File: src/rtl/irq_router_pkg.sv
// Shared definitions for the dock interrupt router: entry field layout,
// router state encoding and the routing-table address map.
package irq_router_pkg;

  localparam int EN_BIT  = 7;
  localparam int IDX_MSB = 3;
  // Only the enable bit and the pin index are kept; bits 6:4 read back as 0.
  localparam logic [7:0] ENTRY_MASK = 8'h8F;

  typedef enum logic [1:0] {
    ST_IDLE = 2'd0,
    ST_NMI  = 2'd1,
    ST_INT  = 2'd2
  } irq_state_e;

  function automatic int int_addr(int slot, int ch, int num_ch);
    return slot * num_ch + ch;
  endfunction

  function automatic int nmi_addr(int slot, int num_slots, int num_ch);
    return num_slots * num_ch + slot;
  endfunction

endpackage

File: src/rtl/irq_route_table.sv
// Routing-table registers: one masked 8-bit entry per INT/NMI source,
// a combinational read port, and per-source enable/pin-index exports.
module irq_route_table
  import irq_router_pkg::*;
#(
  parameter int NUM_SLOTS       = 4,
  parameter int NUM_TILE_INT_CH = 2,
  parameter int CFG_ADDR_WIDTH  = 8
) (
  input  logic                                                 clk,
  input  logic                                                 rst_n,
  input  logic                                                 cfg_wr_en,
  input  logic                                                 cfg_rd_en,
  input  logic [CFG_ADDR_WIDTH-1:0]                            cfg_addr,
  input  logic [7:0]                                           cfg_wdata,
  output logic [31:0]                                          cfg_rdata,
  output logic [NUM_SLOTS*NUM_TILE_INT_CH-1:0]                 int_en,
  output logic [NUM_SLOTS*NUM_TILE_INT_CH-1:0][IDX_MSB:0]      int_idx,
  output logic [NUM_SLOTS-1:0]                                 nmi_en,
  output logic [NUM_SLOTS-1:0][IDX_MSB:0]                      nmi_idx
);

  localparam int NI      = NUM_SLOTS * NUM_TILE_INT_CH;
  localparam int NUM_ENT = NUM_SLOTS * (NUM_TILE_INT_CH + 1);

  logic [NUM_ENT-1:0][7:0] ent;
  logic [NUM_ENT-1:0]      hit;

  for (genvar i = 0; i < NUM_ENT; i++) begin : g_ent
    // Out-of-range addresses match no entry, so such writes fall away.
    assign hit[i] = (cfg_addr == CFG_ADDR_WIDTH'(i));

    always_ff @(posedge clk or negedge rst_n) begin
      if (!rst_n)                  ent[i] <= 8'h00;
      else if (cfg_wr_en && hit[i]) ent[i] <= cfg_wdata & ENTRY_MASK;
    end
  end

  always_comb begin
    cfg_rdata = 32'h0;
    for (int i = 0; i < NUM_ENT; i++)
      if (cfg_rd_en && hit[i]) cfg_rdata = {24'h0, ent[i]};
  end

  for (genvar i = 0; i < NI; i++) begin : g_int
    assign int_en[i]  = ent[i][EN_BIT];
    assign int_idx[i] = ent[i][IDX_MSB:0];
  end

  for (genvar s = 0; s < NUM_SLOTS; s++) begin : g_nmi
    assign nmi_en[s]  = ent[NI+s][EN_BIT];
    assign nmi_idx[s] = ent[NI+s][IDX_MSB:0];
  end

endmodule

File: src/rtl/dock_irq_router.sv
// Dock interrupt router: picks one eligible INT/NMI source at a time
// (NMI first, then lowest index), drives its CPU pin and steers the ack.
module dock_irq_router
  import irq_router_pkg::*;
#(
  parameter  int NUM_SLOTS       = 4,
  parameter  int NUM_CPU_INT     = 2,
  parameter  int NUM_CPU_NMI     = 1,
  parameter  int NUM_TILE_INT_CH = 2,
  parameter  int CFG_ADDR_WIDTH  = 8,
  localparam int SLOT_IDX_WIDTH  = (NUM_SLOTS > 1) ? $clog2(NUM_SLOTS) : 1
) (
  input  logic                                  clk,
  input  logic                                  rst_n,
  input  logic                                  cfg_clk,
  input  logic [NUM_SLOTS*NUM_TILE_INT_CH-1:0]  tile_int_req,
  input  logic [NUM_SLOTS-1:0]                  tile_nmi_req,
  input  logic                                  irq_ack,
  output logic [NUM_CPU_INT-1:0]                cpu_int,
  output logic [NUM_CPU_NMI-1:0]                cpu_nmi,
  output logic [NUM_SLOTS-1:0]                  slot_ack,
  output logic                                  irq_int_active,
  output logic [SLOT_IDX_WIDTH-1:0]             irq_int_slot,
  input  logic                                  cfg_wr_en,
  input  logic                                  cfg_rd_en,
  input  logic [CFG_ADDR_WIDTH-1:0]             cfg_addr,
  input  logic [31:0]                           cfg_wdata,
  output logic [31:0]                           cfg_rdata
);

  localparam int NI = NUM_SLOTS * NUM_TILE_INT_CH;

  logic                          unused_ok;
  logic [NI-1:0]                 int_en;
  logic [NI-1:0][IDX_MSB:0]      int_idx;
  logic [NUM_SLOTS-1:0]          nmi_en;
  logic [NUM_SLOTS-1:0][IDX_MSB:0] nmi_idx;

  assign unused_ok = &{1'b0, cfg_clk, cfg_wdata[31:8]};

  irq_route_table #(
    .NUM_SLOTS       (NUM_SLOTS),
    .NUM_TILE_INT_CH (NUM_TILE_INT_CH),
    .CFG_ADDR_WIDTH  (CFG_ADDR_WIDTH)
  ) u_table (
    .clk       (clk),
    .rst_n     (rst_n),
    .cfg_wr_en (cfg_wr_en),
    .cfg_rd_en (cfg_rd_en),
    .cfg_addr  (cfg_addr),
    .cfg_wdata (cfg_wdata[7:0]),
    .cfg_rdata (cfg_rdata),
    .int_en    (int_en),
    .int_idx   (int_idx),
    .nmi_en    (nmi_en),
    .nmi_idx   (nmi_idx)
  );

  irq_state_e           state, state_nx;
  logic [NI-1:0]        act_int, act_int_nx, int_elig, int_cand, int_pick;
  logic [NUM_SLOTS-1:0] act_nmi, act_nmi_nx, nmi_elig, nmi_cand, nmi_pick;
  logic [IDX_MSB:0]     act_idx, act_idx_nx, pick_int_idx, pick_nmi_idx;
  logic                 released;

  assign int_elig = tile_int_req & int_en;
  assign nmi_elig = tile_nmi_req & nmi_en;
  assign int_cand = int_elig & ~act_int;
  assign nmi_cand = nmi_elig & ~act_nmi;
  // Isolate lowest set bit: lowest index has priority.
  assign int_pick = int_cand & (~int_cand + NI'(1));
  assign nmi_pick = nmi_cand & (~nmi_cand + NUM_SLOTS'(1));

  always_comb begin
    pick_int_idx = '0;
    pick_nmi_idx = '0;
    for (int i = 0; i < NI; i++)
      if (int_pick[i]) pick_int_idx = int_idx[i];
    for (int s = 0; s < NUM_SLOTS; s++)
      if (nmi_pick[s]) pick_nmi_idx = nmi_idx[s];
  end

  always_comb begin
    case (state)
      ST_INT:  released = ~|(act_int & int_elig);
      ST_NMI:  released = ~|(act_nmi & nmi_elig);
      default: released = 1'b1;
    endcase
    state_nx   = state;
    act_int_nx = act_int;
    act_nmi_nx = act_nmi;
    act_idx_nx = act_idx;
    // Reselection only happens when the slot frees up, so no preemption.
    if (released) begin
      act_int_nx = '0;
      act_nmi_nx = '0;
      act_idx_nx = '0;
      if (|nmi_cand) begin
        state_nx   = ST_NMI;
        act_nmi_nx = nmi_pick;
        act_idx_nx = pick_nmi_idx;
      end else if (|int_cand) begin
        state_nx   = ST_INT;
        act_int_nx = int_pick;
        act_idx_nx = pick_int_idx;
      end else begin
        state_nx   = ST_IDLE;
      end
    end
  end

  always_ff @(posedge clk or negedge rst_n) begin
    if (!rst_n) begin
      state   <= ST_IDLE;
      act_int <= '0;
      act_nmi <= '0;
      act_idx <= '0;
    end else begin
      state   <= state_nx;
      act_int <= act_int_nx;
      act_nmi <= act_nmi_nx;
      act_idx <= act_idx_nx;
    end
  end

  assign irq_int_active = (state == ST_INT);

  always_comb begin
    irq_int_slot = '0;
    for (int i = 0; i < NI; i++)
      if (act_int[i]) irq_int_slot = SLOT_IDX_WIDTH'(i / NUM_TILE_INT_CH);
  end

  // Pin indices beyond the pin count match nothing and drive no pin.
  always_comb begin
    for (int p = 0; p < NUM_CPU_INT; p++)
      cpu_int[p] = irq_int_active && (act_idx == (IDX_MSB+1)'(p));
    for (int p = 0; p < NUM_CPU_NMI; p++)
      cpu_nmi[p] = (state == ST_NMI) && (act_idx == (IDX_MSB+1)'(p));
    for (int s = 0; s < NUM_SLOTS; s++)
      slot_ack[s] = irq_ack && irq_int_active && (irq_int_slot == SLOT_IDX_WIDTH'(s));
  end

endmodule

File: config.mk
export PLATFORM = asap7
export DESIGN_NAME = dock_irq_router
export DESIGN_NICKNAME = d
export VERILOG_FILES = /design/src/rtl/irq_router_pkg.sv /design/src/rtl/irq_route_table.sv /design/src/rtl/dock_irq_router.sv
export SDC_FILE = /design/constraint.sdc
export NUM_CORES = 1
export LEC_CHECK = 0
export ABC_AREA = 0
export BUFFER_PORTS_ARGS = -buffer_cell BUFx2_ASAP7_75t_R
export CAP_MARGIN = 15
export CORE_MARGIN = 1.5
export CORE_UTILIZATION = 55
export CORNER = WC
export CTS_BUF_LIST = BUFx16f_ASAP7_75t_R
export DETAILED_ROUTE_END_ITERATION = 10
export PLACE_DENSITY = 0.79
export SYNTH_ARGS = -nofsm -noshare
export SYNTH_HDL_FRONTEND = slang
export SYNTH_SLANG_ARGS = --single-unit
export TNS_END_PERCENT = 50
File: constraint.sdc
# times in ps, capacitances in fF
create_clock -name clk -period 615 [get_ports clk]
set_input_delay 30.75 -clock clk [delete_from_list [all_inputs] [get_ports clk]]
set_output_delay 30.75 -clock clk [all_outputs]
set_load 3 [all_outputs]
# Yosys cells after proc, flatten, opt, wreduce, memory -nomap -nowiden
# Cells that the tools add are included.
# totals
regBits	78
latch_bits	0
mem_bits_rw	0
romBits	0
input_bits	58
output_inout_bits	42
n_memories	0
# classes
n_addsub	2
mul	0
n_div	0
magnitude_cmp	0
n_eq_ne	17
shifts	0
n_mux	38
bitwise	12
reduce_logical	41
# op_table
op	count
2-to-1 mux 32 bit	10
2-to-1 mux 4 bit	15
AND 8 bit	4
equality test 8 x 3 -> 1 bit, second input constant	4
equality test 8 x 4 -> 1 bit, second input constant	4
logical AND 1 bit	32
2-to-1 mux 8 bit	4
AND 4 bit	4
equality test 8 x 2 -> 1 bit, second input constant	2
inverter 8 bit	2
OR reduction 8 bit	2
2-to-1 mux 2 bit	7
adder 8 x 1 -> 8 bit, second input constant	1
equality test 8 x 1 -> 1 bit, second input constant	1
zero test 8 bit	1
inverter 4 bit	2
OR reduction 4 bit	2
equality test 2 bit, second input constant	3
adder 4 x 1 -> 4 bit, second input constant	1
equality test 2 x 1 -> 1 bit, second input constant	2
equality test 4 x 1 -> 1 bit, second input constant	1
zero test 4 bit	1
zero test 1 bit	2
zero test 2 bit	1
2 further kinds	2

# Logic depth before layout (Yosys ltp)
# Gate-level depths: netlist of the first run.
# depth
ltp_word	15
depth_mapped	8

# By module
# From an unflattened synthesis of the first run, not the netlist that was laid out.
# unflattened
cells_unflattened	594
area_unflattened_um2	80.073
# by_module_without_submodules
module	n_inst	cells_per_inst	area_each_um2	seq_area_each_um2
irq_route_table	1	385	51.949	22.745
dock_irq_router	1	209	28.125	6.823

# Least setup slack after synthesis of the first run
# OpenSTA, ideal clock, no wires.
# synth_path
path_type	register to register
from	register u_table.ent (netlist bit u_table.int_en[2])
to	register state[1]
arrival_ps	434.0
slack_ps	170.0
path_stages_with_launch	9
path_buffers	3
synth_period_minus_slack_ps	445.0
path_cell_list	DFFASRHQNx1 INVx1 AO33x2 BUFx6f OR3x1 BUFx6f OR3x1 AO32x1 BUFx3
# synth_via
elab_chain_len	5
# synth_lines
item	line	rtl
start: declaration	irq_route_table.sv:26	logic [NUM_ENT-1:0][7:0] ent;
start signal: indexed assignment	irq_route_table.sv:35	else if (cfg_wr_en && hit[i]) ent[i] <= cfg_wdata & ENTRY_MASK;
AND 8 bit *	dock_irq_router.sv:65	assign int_elig = tile_int_req & int_en;
AND 8 bit, on equally long branches	dock_irq_router.sv:84, dock_irq_router.sv:67	
OR reduction 8 bit, on equally long branches	dock_irq_router.sv:84, dock_irq_router.sv:101	
zero test 1 bit or 2-to-1 mux 2 bit (tied branches)	dock_irq_router.sv:84, dock_irq_router.sv:101	
case mux 1 bit (2 select lines) or 2-to-1 mux 2 bit (tied branches)	dock_irq_router.sv:83, dock_irq_router.sv:97	
end signal: assignment	dock_irq_router.sv:118	state <= state_nx;
end: declaration	dock_irq_router.sv:59	irq_state_e state, state_nx;
# Every way passes the cells marked *; elsewhere a longest branch is shown, timed or not.
# A chain may end at the register's enable or synchronous reset.

# Final worst setup path of the first run
# layout_path
from	input port cfg_addr[0]
to	output port cfg_rdata[0]
# layout_via
elab_chain_len	14
# layout_lines
item	line	rtl
start: declaration	dock_irq_router.sv:26	input logic [CFG_ADDR_WIDTH-1:0] cfg_addr,
zero test 8 bit	irq_route_table.sv:31	assign hit[i] = (cfg_addr == CFG_ADDR_WIDTH'(i));
logical AND 1 bit	irq_route_table.sv:42	if (cfg_rd_en && hit[i]) cfg_rdata = {24'h0, ent[i]};
2-to-1 mux 8 bit (2 in a row)	irq_route_table.sv:42	
2-to-1 mux 32 bit (9 in a row)	irq_route_table.sv:42	
2-to-1 mux 32 bit *	irq_route_table.sv:42	
end: declaration	dock_irq_router.sv:28	output logic [31:0] cfg_rdata
# Marked as above.

==> summary.md, run 1 <==
| Metric | Value |
|---|---|
| Outcome | `finished, final reports clean` |
| Crit-path max FO | `13` |
| PwrDens | `4490 nW/um^2` |
| Syn Area/Cell | `0.134 sq um` |
| Port bufs | `44` |
| Seq cells post-synth | `78` |
| Grt ovf | `0` |
| Clk sinks | `78` |
| Fill count | `675` |
| Die X | `14.6 um` |
| CTS tree | `done` |
| Gate Count Post-Synth | `556` |
| Share of the synthesized area in the top cell type | `39.8%` |
| Total CTS buffers | `9` |
| Avg WL per Cell | `2.37 um` |
| Max-cap check violation count | `0` |
| CTS Hold Bufs | `0` |
| Clock Skew | `6.69 ps` |
| Routed wire length | `1.76 mm` |
| Proportion of synthesized chip area in sequential cells | `39.8%` |
| Achievable Freq | `1970 MHz` |
| Core area | `132 sq um` |
| CP Data Required Time | `584 ps` |
| Slew @ Worst Pin | `224 ps` |
| Initial Utilization | `56.5%` |
| Rel. slew slack | `29.9%` |
| Pre-Repair DR Iteration Count | `4` |
| Final min period | `509 ps` |
| Post-CTS setup repair buffer count | `0` |
| Ratio of routed vias to standard cells | `7.76` |
| RSZ-0062 raised after global routing | `no` |
| CTS H-tree lvls | `3` |
| WP data arrival | `478 ps` |
| Syn Std Cell Area | `74.3 sq um` |
| Synthesis-to-layout area growth | `12.3%` |
| Bufs on Longest Clock Path | `2` |
| Final Hold Viols | `0` |
| Post-CTS sizing | `0` |
| Hold crit path type | `in -> async` |
| Routability cong. | `0.586` |
| Setup_tns | `0 ps` |
| Synth warn | `1` |
| Area of the die | `214 sq um` |
| Crit path setup slack, layout | `106 ps` |
| ANT cells | `0` |
| Crit path launch type | `primary input` |
| Final setup fails | `0` |
| Fraction of layout cells with a size suffix above 1 | `27.7%` |
| FP Rows | `42` |
| First-pass GRT wire length | `2.69 mm` |
| Vias in the first global route | `5128` |
| Initial drt markers | `195` |
| Top-Level Pins | `100` |
| GR Util All Layers | `9.88%` |
| DRC violations left | `0` |
| Die Ht | `14.6 um` |
| Synth area leader | `DFFASRHQNx1` |
| Top cells by area, synth | `DFFASRHQNx1 40%, NAND2x1 8.5%, OA21x2 8.2%` |
| Post-place setup slack | `120 ps` |
| Clk slew on worst S/H paths | `16 ps` |
| Nets | `714` |
| Vias | `5778` |
| Critical path type | `in -> out` |
| CTS root buf | `BUFx16f` |
| VDD IR max | `2.06 mV` |
| Post-route ant nets | `0` |
| Largest net degree at the start of global routing | `49` |
| Number of distinct library cells after synthesis | `34` |
| Static Leakage | `0.885 uW` |
| Worst skew pair latency | `68 ps` |
| CP Capture Type | `output pin` |
| Final hold slack | `4.82 ps` |
| Final slew viol count | `0` |
| Tcrit/Tclk final | `82.7%` |
| HPWL Detailed | `1.32 mm` |
[layout by cell type, fill, tap and decap left out, types with 4 or more instances in the layout]
cell type    instances
INVx2                4
OR3x1               26
AOI21x1              5
OAI22x1             15
INVx1               53
OA21x2              60
AND2x2               7
DFFASRHQNx1         78
BUFx2               46
BUFx16f              9
AO22x1               5
OA22x2               6
AND4x1              12
OR2x2               15
TIELOx1             27
NAND2x1             72
TIEHIx1             78
NOR2x1              20
OR4x1               20
AO33x2               4
AND3x1              19
OAI21x1             11
OA31x2               8
AO21x1              23
OA33x2               8
OA211x2              7
OR5x1                4
[sequential cells by signal (all words and copies together) (netlist names)]
| register | flops |
|---|---|
| act_idx | 4 |
| u_table.int_idx | 32 |
| state | 2 |
| act_nmi | 4 |
| u_table.int_en | 8 |
| u_table.nmi_en | 4 |
| act_int | 8 |
| u_table.nmi_idx | 16 |
[final cells by class]
cell class | count | area (sq um) | area share [%]
multi-input combinational | 360 | 37.5 | 45.0
sequential | 78 | 29.6 | 35.4
tie | 105 | 4.59 | 5.50
timing repair buffer | 49 | 3.65 | 4.37
clock buffer | 9 | 2.89 | 3.46
tap | 84 | 2.45 | 2.93
inverter | 53 | 2.32 | 2.78
clock inverter | 7 | 0.496 | 0.594
[metal layers]
metal	global-route usage [%]	routed length [um]
M2	22.5	595
M3	20.3	871
M4	2.78	240
M5	2.54	54
M6	0	0
M7	0	0
[logic make-up (layout without fill, tap and decap cells)]
logic type	count (synthesis)	in the layout	share of synthesized area [%]
other cells	2	105	0.118
flops	78	78	39.8
buf+inv	116	118	9.61
compound gates	162	162	26.2
simple gates	198	198	24.3
[synthesized netlist by cell type]
master / number
BUFx6f: 3
AND5x1: 1
AO32x1: 3
BUFx2: 59
OA33x2: 8
OR2x2: 15
INVx1: 53
BUFx3: 1
AO22x1: 5
AOI21x1: 5
NOR3x1: 1
OR4x1: 20
NAND2x1: 72
TIELOx1: 1
AND3x1: 19
OA22x2: 6
OR3x1: 26
OAI22x1: 15
AND2x2: 7
OA31x2: 8
OA211x2: 7
OAI21x1: 11
OR5x1: 4
AND4x1: 12
AO221x1: 3
TIEHIx1: 1
NOR2x2: 1
DFFASRHQNx1: 78
AO33x2: 4
OA222x2: 2
AO21x1: 23
AOI22x1: 2
NOR2x1: 20
OA21x2: 60
[power by group]
group	internal (uW)	switching, uW
sequential	121	14.2
clock	81.5	51.0
combinational	44.8	62.3
[path summary, 6_finish.rpt]
kind                              startpoint                   to  slack [ps]  cells past startpoint
min                                    rst_n   u_table.nmi_idx[5]           5                      1
max                              cfg_addr[0]         cfg_rdata[0]         106                      9
min reg2reg                       act_idx[1]           act_idx[1]          83                      1
max reg2reg                u_table.int_en[5]           act_int[1]         121                      5
min in group clk                cfg_wdata[7]    u_table.int_en[4]          25                      2
max in group asynchronous              rst_n  u_table.int_idx[31]         448                      2
[stage by stage]
step	cells	area, sq um	utilization (%)	total power, uW
final	745	83.5	63.4	375
after global routing	745	83.5	63.4	384
after CTS	745	83.5	63.4	373
after detailed placement	729	80.1	60.8	242
after global placement	729	80.1	60.8	239
after floorplan	659	78.8	-	229
[critical path, stage by stage]
cell     delay (ps)
BUFx2            50
INVx1            70
NAND2x1          57
BUFx2            67
OA22x2           48
AO21x1           31
OA211x2          54
AOI21x1          23
BUFx2            40
Note: power is estimated with default switching activity, not from simulation.
==> run 2: changes to the inputs <==
==> constraint.sdc (replaced) <==
# times in ps, capacitances in fF
create_clock -name clk -period 520 [get_ports clk]
set_input_delay 26 -clock clk [delete_from_list [all_inputs] [get_ports clk]]
set_output_delay 26 -clock clk [all_outputs]
set_load 3 [all_outputs]
==> summary.md, run 2 (synthesis gave the netlist of run 1 again) <==
| Metric | Value |
|---|---|
| Achievable Freq | `2070 MHz` |
| Post-place setup slack | `48.3 ps (-72.0 ps)` |
| Port bufs | `44 (unchanged)` |
| Setup_tns | `0 ps (unchanged)` |
| Final setup fails | `0 (unchanged)` |
| GR Util All Layers | `9.86% (-0.014 points)` |
| M2 Wirelength | `605 um (+1.7%)` |
| Crit-path max FO | `12 (-1)` |
| R2R depth | `6 (+1)` |
| HPWL Detailed | `1.32 mm (about the same)` |
| Crit path setup slack, layout | `37.8 ps (-68.4 ps)` |
| Vias in the first global route | `5124 (-0.078%)` |
| Routed wire length | `1.74 mm (-1.5%)` |
| Fraction of layout cells with a size suffix above 1 | `28.4% (+0.72 points)` |
| Die Ht | `14.6 um (unchanged)` |
| Core area | `132 sq um (unchanged)` |
| Total CTS buffers | `9 (unchanged)` |
| Rel. slew slack | `32.7% (+2.8 points)` |
| M3 WL post-DR | `854 um (-2.0%)` |
| Final Hold Viols | `0 (unchanged)` |
| Post-CTS setup repair buffer count | `0 (unchanged)` |
| Bufs on Longest Clock Path | `2 (unchanged)` |
| Ratio of routed vias to standard cells | `7.52 (-3.0%)` |
| Outcome | `finished, final reports clean` |
| FP Rows | `42 (unchanged)` |
| CP Data Required Time | `574 ps (-10 ps)` |
| WP data arrival | `536 ps (+58 ps)` |
| Final min period | `482 ps` |
| CTS Hold Bufs | `0 (unchanged)` |
| Area of the die | `214 sq um (unchanged)` |
| Clock Skew | `4.50 ps (-2.19 ps)` |
| Highest metal used | `M5` |
| Crit path launch type | `flop` |
| Slew @ Worst Pin | `215 ps (-9.08 ps)` |
| Routability cong. | `0.575 (-1.9%)` |
| Reg-to-reg slack, setup | `38 ps (-83 ps)` |
| Max-cap check violation count | `0 (unchanged)` |
| Commonest non-fill, non-tap cells in the layout | `78 x DFFASRHQNx1, 78 x TIEHIx1, 72 x NAND2x1, 60 x OA21x2` |
| Largest register FFs | `32 (unchanged)` |
| Critical path type | `reg -> reg` |
| DRC violations left | `0 (unchanged)` |
| Post-route ant nets | `0 (unchanged)` |
| Final slew viol count | `0 (unchanged)` |
| FF-to-FF End | `act_idx[0]` |
| PwrDens | `5260 nW/um^2 (+17%)` |
| Top-Level Pins | `100 (unchanged)` |
| RSZ-0062 raised after global routing | `no` |
| CP Capture Type | `flop` |
| Nets | `722 (+1.1%)` |
| Clk slew on worst S/H paths | `15 ps (about the same)` |
| ANT cells | `0 (unchanged)` |
| Hold crit path type | `in -> async` |
| VDD IR max | `2.68 mV (+30%)` |
| CTS tree | `done` |
| Critical register-to-register path startpoint | `u_table.int_en[0]` |
| First-pass GRT wire length | `2.67 mm (-1.0%)` |
| Static Leakage | `0.898 uW (+1.4%)` |
| CTS root buf | `BUFx16f` |
| Synthesis-to-layout area growth | `13.1%` |
| WL M4 | `220 um (-8.3%)` |
| Clk sinks | `78 (unchanged)` |
| Worst skew pair latency | `67 ps (about the same)` |
| Tcrit/Tclk final | `92.7%` |
| Pre-Repair DR Iteration Count | `4 (unchanged)` |
| CTS H-tree lvls | `3 (unchanged)` |
| Vias | `5665 (-2.0%)` |
| Post-CTS sizing | `0 (unchanged)` |
| Initial drt markers | `149 (-24%)` |
| Initial Utilization | `56.5% (unchanged)` |
| Grt ovf | `0 (unchanged)` |
| Avg WL per Cell | `2.31 um (-2.6%)` |
| Die X | `14.6 um (unchanged)` |
| Largest net degree at the start of global routing | `47 (-4.1%)` |
## run 2: area by class of cell
type,instances,area (sq um)
inverter,53,2.32
tap,84,2.45
fill,718,47.6
clock buffer,9,2.89
timing repair buffer,57,4.29
clock inverter,7,0.423
multi-input combinational,360,37.5
tie,105,4.59
sequential,78,29.6
## run 2: critical path, cell delays in order (launching register included)
cell and delay (ps):
DFFASRHQNx1 102, INVx1 38, AO33x2 76, OR3x1 99, OA31x2 76, AND4x1 55, OAI22x1 20
## run 2: worst max-delay path by stage
stage / from / end / slack (ps) / cells after the start
2_1_floorplan: u_table.int_en[2] / state[1] / 75 / 8
3_3_place_gp: u_table.int_en[0] / act_idx[0] / 56 / 6
3_5_place_dp: u_table.int_en[0] / act_idx[0] / 48 / 6
4_1_cts: u_table.int_en[0] / act_idx[0] / 45 / 6
5_1_grt: u_table.int_en[0] / act_idx[0] / 28 / 6
6_report: u_table.int_en[0] / act_idx[0] / 38 / 6
## run 2: power by group
part           internal (uW)  leakage, uW  total (uW)  switching, uW
Combinational           54.8        0.608         129           73.7
Clock                   95.6       0.0690         154           58.6
Sequential               143        0.221         158           15.6
Total                    293        0.898         442            148
## run 2: per-stage QoR
step | instance area (sq um) | hold WS (ps) | utilization, % | total power, uW | instances
2_1_floorplan | 78.8 | -2.25 | - | 270 | 659
3_3_place_gp | 80.7 | 71.6 | 61.3 | 286 | 737
3_5_place_dp | 80.7 | 73.4 | 61.3 | 288 | 737
4_1_cts | 84.1 | 0.503 | 63.8 | 441 | 753
5_1_grt | 84.1 | 4.03 | 63.8 | 454 | 753
6_report | 84.1 | 0.0212 | 63.8 | 442 | 753
## run 2: per-layer routing
metal	track usage (%)	vias to the layer above
M2	23.3	3119
M7	0	-
M1	-	2048
M4	1.93	54
M6	0	0
M3	19.7	444
M5	3.27	0
==> run 3: changes to the inputs <==
--- a/config.mk
+++ b/config.mk
@@ -5,7 +5,7 @@
 export SDC_FILE = /design/constraint.sdc
 export NUM_CORES = 1
 export LEC_CHECK = 0
-export ABC_AREA = 0
+export ABC_AREA = 1
 export BUFFER_PORTS_ARGS = -buffer_cell BUFx2_ASAP7_75t_R
 export CAP_MARGIN = 15
 export CORE_MARGIN = 1.5
@@ -13,7 +13,7 @@
 export CORNER = WC
 export CTS_BUF_LIST = BUFx16f_ASAP7_75t_R
 export DETAILED_ROUTE_END_ITERATION = 10
-export PLACE_DENSITY = 0.79
+export PLACE_DENSITY = 0.78
 export SYNTH_ARGS = -nofsm -noshare
 export SYNTH_HDL_FRONTEND = slang
 export SYNTH_SLANG_ARGS = --single-unit
==> summary.md, run 3 <==
| Metric | Value |
|---|---|
| Crit-path max FO | `11 (-1)` |
| Top-Level Pins | `100 (unchanged)` |
| Rel. slew slack | `30.9% (-1.8 points)` |
| Hold crit path type | `in -> reg` |
| FP Rows | `44 (+4.8%)` |
| Xor and xnor area share after synthesis | `0% (unchanged)` |
| CTS tree | `done` |
| Worst skew pair latency | `67 ps (about the same)` |
| Adder and majority gate portion of the synthesized area | `0% (unchanged)` |
| Proportion of synthesized chip area in sequential cells | `37.3% (-2.5 points)` |
| Final hold slack | `9.34 ps (+9.32 ps)` |
| Main combinational cell family by area after synthesis | `simple AND/OR/NAND/NOR gates` |
| Critical path type | `reg -> reg` |
| Top FF cell, synth | `DFFASRHQNx1` |
| Clock Skew | `5.28 ps (+0.775 ps)` |
| Post-synthesis compound-gate area fraction | `18.4% (-7.8 points)` |
| CP Data Required Time | `549 ps (-25 ps)` |
| Post-synth ARST share | `100% (unchanged)` |
| GR Util All Layers | `9.15% (-0.71 points)` |
| Largest net degree at the start of global routing | `44 (-6.4%)` |
| Synth area leader | `DFFASRHQNx1` |
| Max-cap check violation count | `0 (unchanged)` |
| Cell with the most instances after synthesis | `NOR2x1` |
| First-pass GRT wire length | `2.62 mm (-1.6%)` |
| Final Hold Viols | `0 (unchanged)` |
| Post-route ant nets | `0 (unchanged)` |
| Ratio of routed vias to standard cells | `6.80 (-9.6%)` |
| Post-CTS sizing | `0 (unchanged)` |
| Syn Std Cell Area | `79.3 sq um (+6.6%)` |
| Bufs on Longest Clock Path | `2 (unchanged)` |
| Total CTS buffers | `9 (unchanged)` |
| Initial drt markers | `185 (+24%)` |
| Synthesis-to-layout area growth | `14.2%` |
| Gate Count Post-Synth | `592 (+6.5%)` |
| Static Leakage | `0.917 uW (+2.1%)` |
| Final Util | `63.6% (-0.26 points)` |
| Number of distinct library cells after synthesis | `33 (-2.9%)` |
| Outcome | `finished, final reports clean` |
| Largest register FFs | `32 (unchanged)` |
| Share of the synthesized area in the top cell type | `37.3% (-2.5 points)` |
| VDD IR max | `1.84 mV (-31%)` |
| Commonest non-fill, non-tap cells in the layout | `87 x NOR2x1, 78 x DFFASRHQNx1, 78 x TIEHIx1, 77 x INVx1, 56 x AO21x1` |
| ANT cells | `0 (unchanged)` |
| Final setup fails | `0 (unchanged)` |
| Synth warn | `1 (unchanged)` |
| PwrDens | `4760 nW/um^2 (-9.4%)` |
| Routability cong. | `0.576 (+0.30%)` |
| Synth cell count leaders | `87 x NOR2x1, 78 x DFFASRHQNx1, 76 x INVx1, 56 x AO21x1, 46 x NAND2x1` |
| Setup_tns | `0 ps (unchanged)` |
| Area of the die | `225 sq um (+5.3%)` |
| Reg-to-reg slack, setup | `55 ps (+17 ps)` |
| CP Capture Type | `flop` |
| Routed wire length | `1.68 mm (-3.0%)` |
| Seq cells post-synth | `78 (unchanged)` |
| Top cells by area, synth | `DFFASRHQNx1 37%, NOR2x1 9.6%, NAND3x1 7.1%` |
| CTS root buf | `BUFx16f` |
| Commonest non-fill, non-tap cell in the layout | `NOR2x1` |
| Vias | `5514 (-2.7%)` |
| Grt ovf | `0 (unchanged)` |
| Clk slew on worst S/H paths | `16 ps (about the same)` |
| Fraction of layout cells with a size suffix above 1 | `18.9% (-9.5 points)` |
| Syn Area/Cell | `0.134 sq um (+0.16%)` |
| Vias in the first global route | `5062 (-1.2%)` |
| Core area | `142 sq um (+8.2%)` |
| Die X | `15.0 um (+2.6%)` |
| Pre-Repair DR Iteration Count | `3 (-1)` |
| Final min period | `465 ps (-17.2 ps)` |
| HPWL Detailed | `1.32 mm (-0.14%)` |
| Post-synthesis simple-gate area fraction | `35.6% (+11 points)` |
| Achievable Freq | `2150 MHz (+3.7%)` |
| Final slew viol count | `0 (unchanged)` |
| Crit path launch type | `flop` |
| Nets | `776 (+7.5%)` |
| RSZ-0062 raised after global routing | `no` |
| WP data arrival | `494 ps (-42 ps)` |
| Tcrit/Tclk final | `89.4% (-3.3 points)` |
| Die Ht | `15.0 um (+2.6%)` |
| DRC violations left | `0 (unchanged)` |
| Slew @ Worst Pin | `221 ps (+5.75 ps)` |
| Port bufs | `44 (unchanged)` |
| Initial Utilization | `55.7% (-0.80 points)` |
| Avg WL per Cell | `2.08 um (-9.9%)` |
| CTS H-tree lvls | `3 (unchanged)` |
| Clk sinks | `78 (unchanged)` |
run 3: cell types whose count changed in the layout (fill, tap and decap cells not counted), moves of 10 or more:
cell     previous run  this run
INVx1              54        77
OR4x1              20         2
NOR2x1             20        87
NAND2x2             0        18
OAI22x1            15        30
OR2x2              15         3
NAND3x1             0        35
NOR3x1              1        11
AO21x1             23        56
OA21x2             60        13
OR3x1              26         5
NAND2x1            72        46
run 3: repair_timing:
item	in CTS	in global routing
hold endpoints to repair	7	0
hold buffers	1	0
setup buffers	0	0
run 3: critical path, stage by stage (launching register included):
cell and delay [ps]:
DFFASRHQNx1 118, INVx1 26, AND3x1 42, NOR2x1 22
NAND2x1 26, OAI21x1 28, NAND2x2 57, INVx2 68
OAI22x1 34
run 3: routing by layer:
metal	vias to the layer above	wire, um	GRT usage, %
M1	2061	-	-
M2	3009	583	21.1
M3	375	831	18.2
M4	67	202	2.60
M5	2	62	2.75
M6	0	3	0
M7	-	0	0
run 3: worst paths after layout:
check,start,endpoint,cells past startpoint
max,act_int[3],act_int[0],8
max in group asynchronous,rst_n,u_table.int_idx[4],3
min,cfg_wdata[3],u_table.int_idx[7],2
min reg2reg,act_nmi[3],act_nmi[3],1
max reg2reg,act_int[3],act_int[0],8
min in group asynchronous,rst_n,act_int[7],2
run 3: power by group:
part	leakage [uW]	switching, uW	internal [uW]	total [uW]
Combinational	0.665	88.6	47.2	136
Clock	0.0711	60.5	96.8	157
Sequential	0.181	13.0	124	137
Total	0.917	162	268	431
run 3: area by class of cell:
cell class / instances / area [sq um]
Tap cell: 88 / 2.57
Multi-Input combinational cell: 389 / 42.8
Tie cell: 105 / 4.59
Clock buffer: 9 / 2.89
Inverter: 86 / 3.92
Fill cell: 755 / 51.9
Sequential cell: 78 / 29.6
Timing Repair Buffer: 49 / 3.73
Clock inverter: 7 / 0.510
run 3: per-stage QoR:
step / cell area (sq um) / worst slack, ps / cells / total power (uW)
final: 90.6 / 55.0 / 811 / 431
after global routing: 90.6 / 34.4 / 811 / 445
after CTS: 90.6 / 54.9 / 811 / 432
after detailed placement: 87.1 / 54.7 / 794 / 275
after global placement: 87.1 / 60.1 / 794 / 273
after floorplan: 83.8 / 107 / 695 / 254
run 3: cells by family (layout without fill, tap and decap cells):
family | after synthesis | after routing
AO/OA/AOI/OAI | 131 | 131
buffers and inverters | 123 | 151
flip-flops | 78 | 78
other | 2 | 105
AND/OR/NAND/NOR | 258 | 258
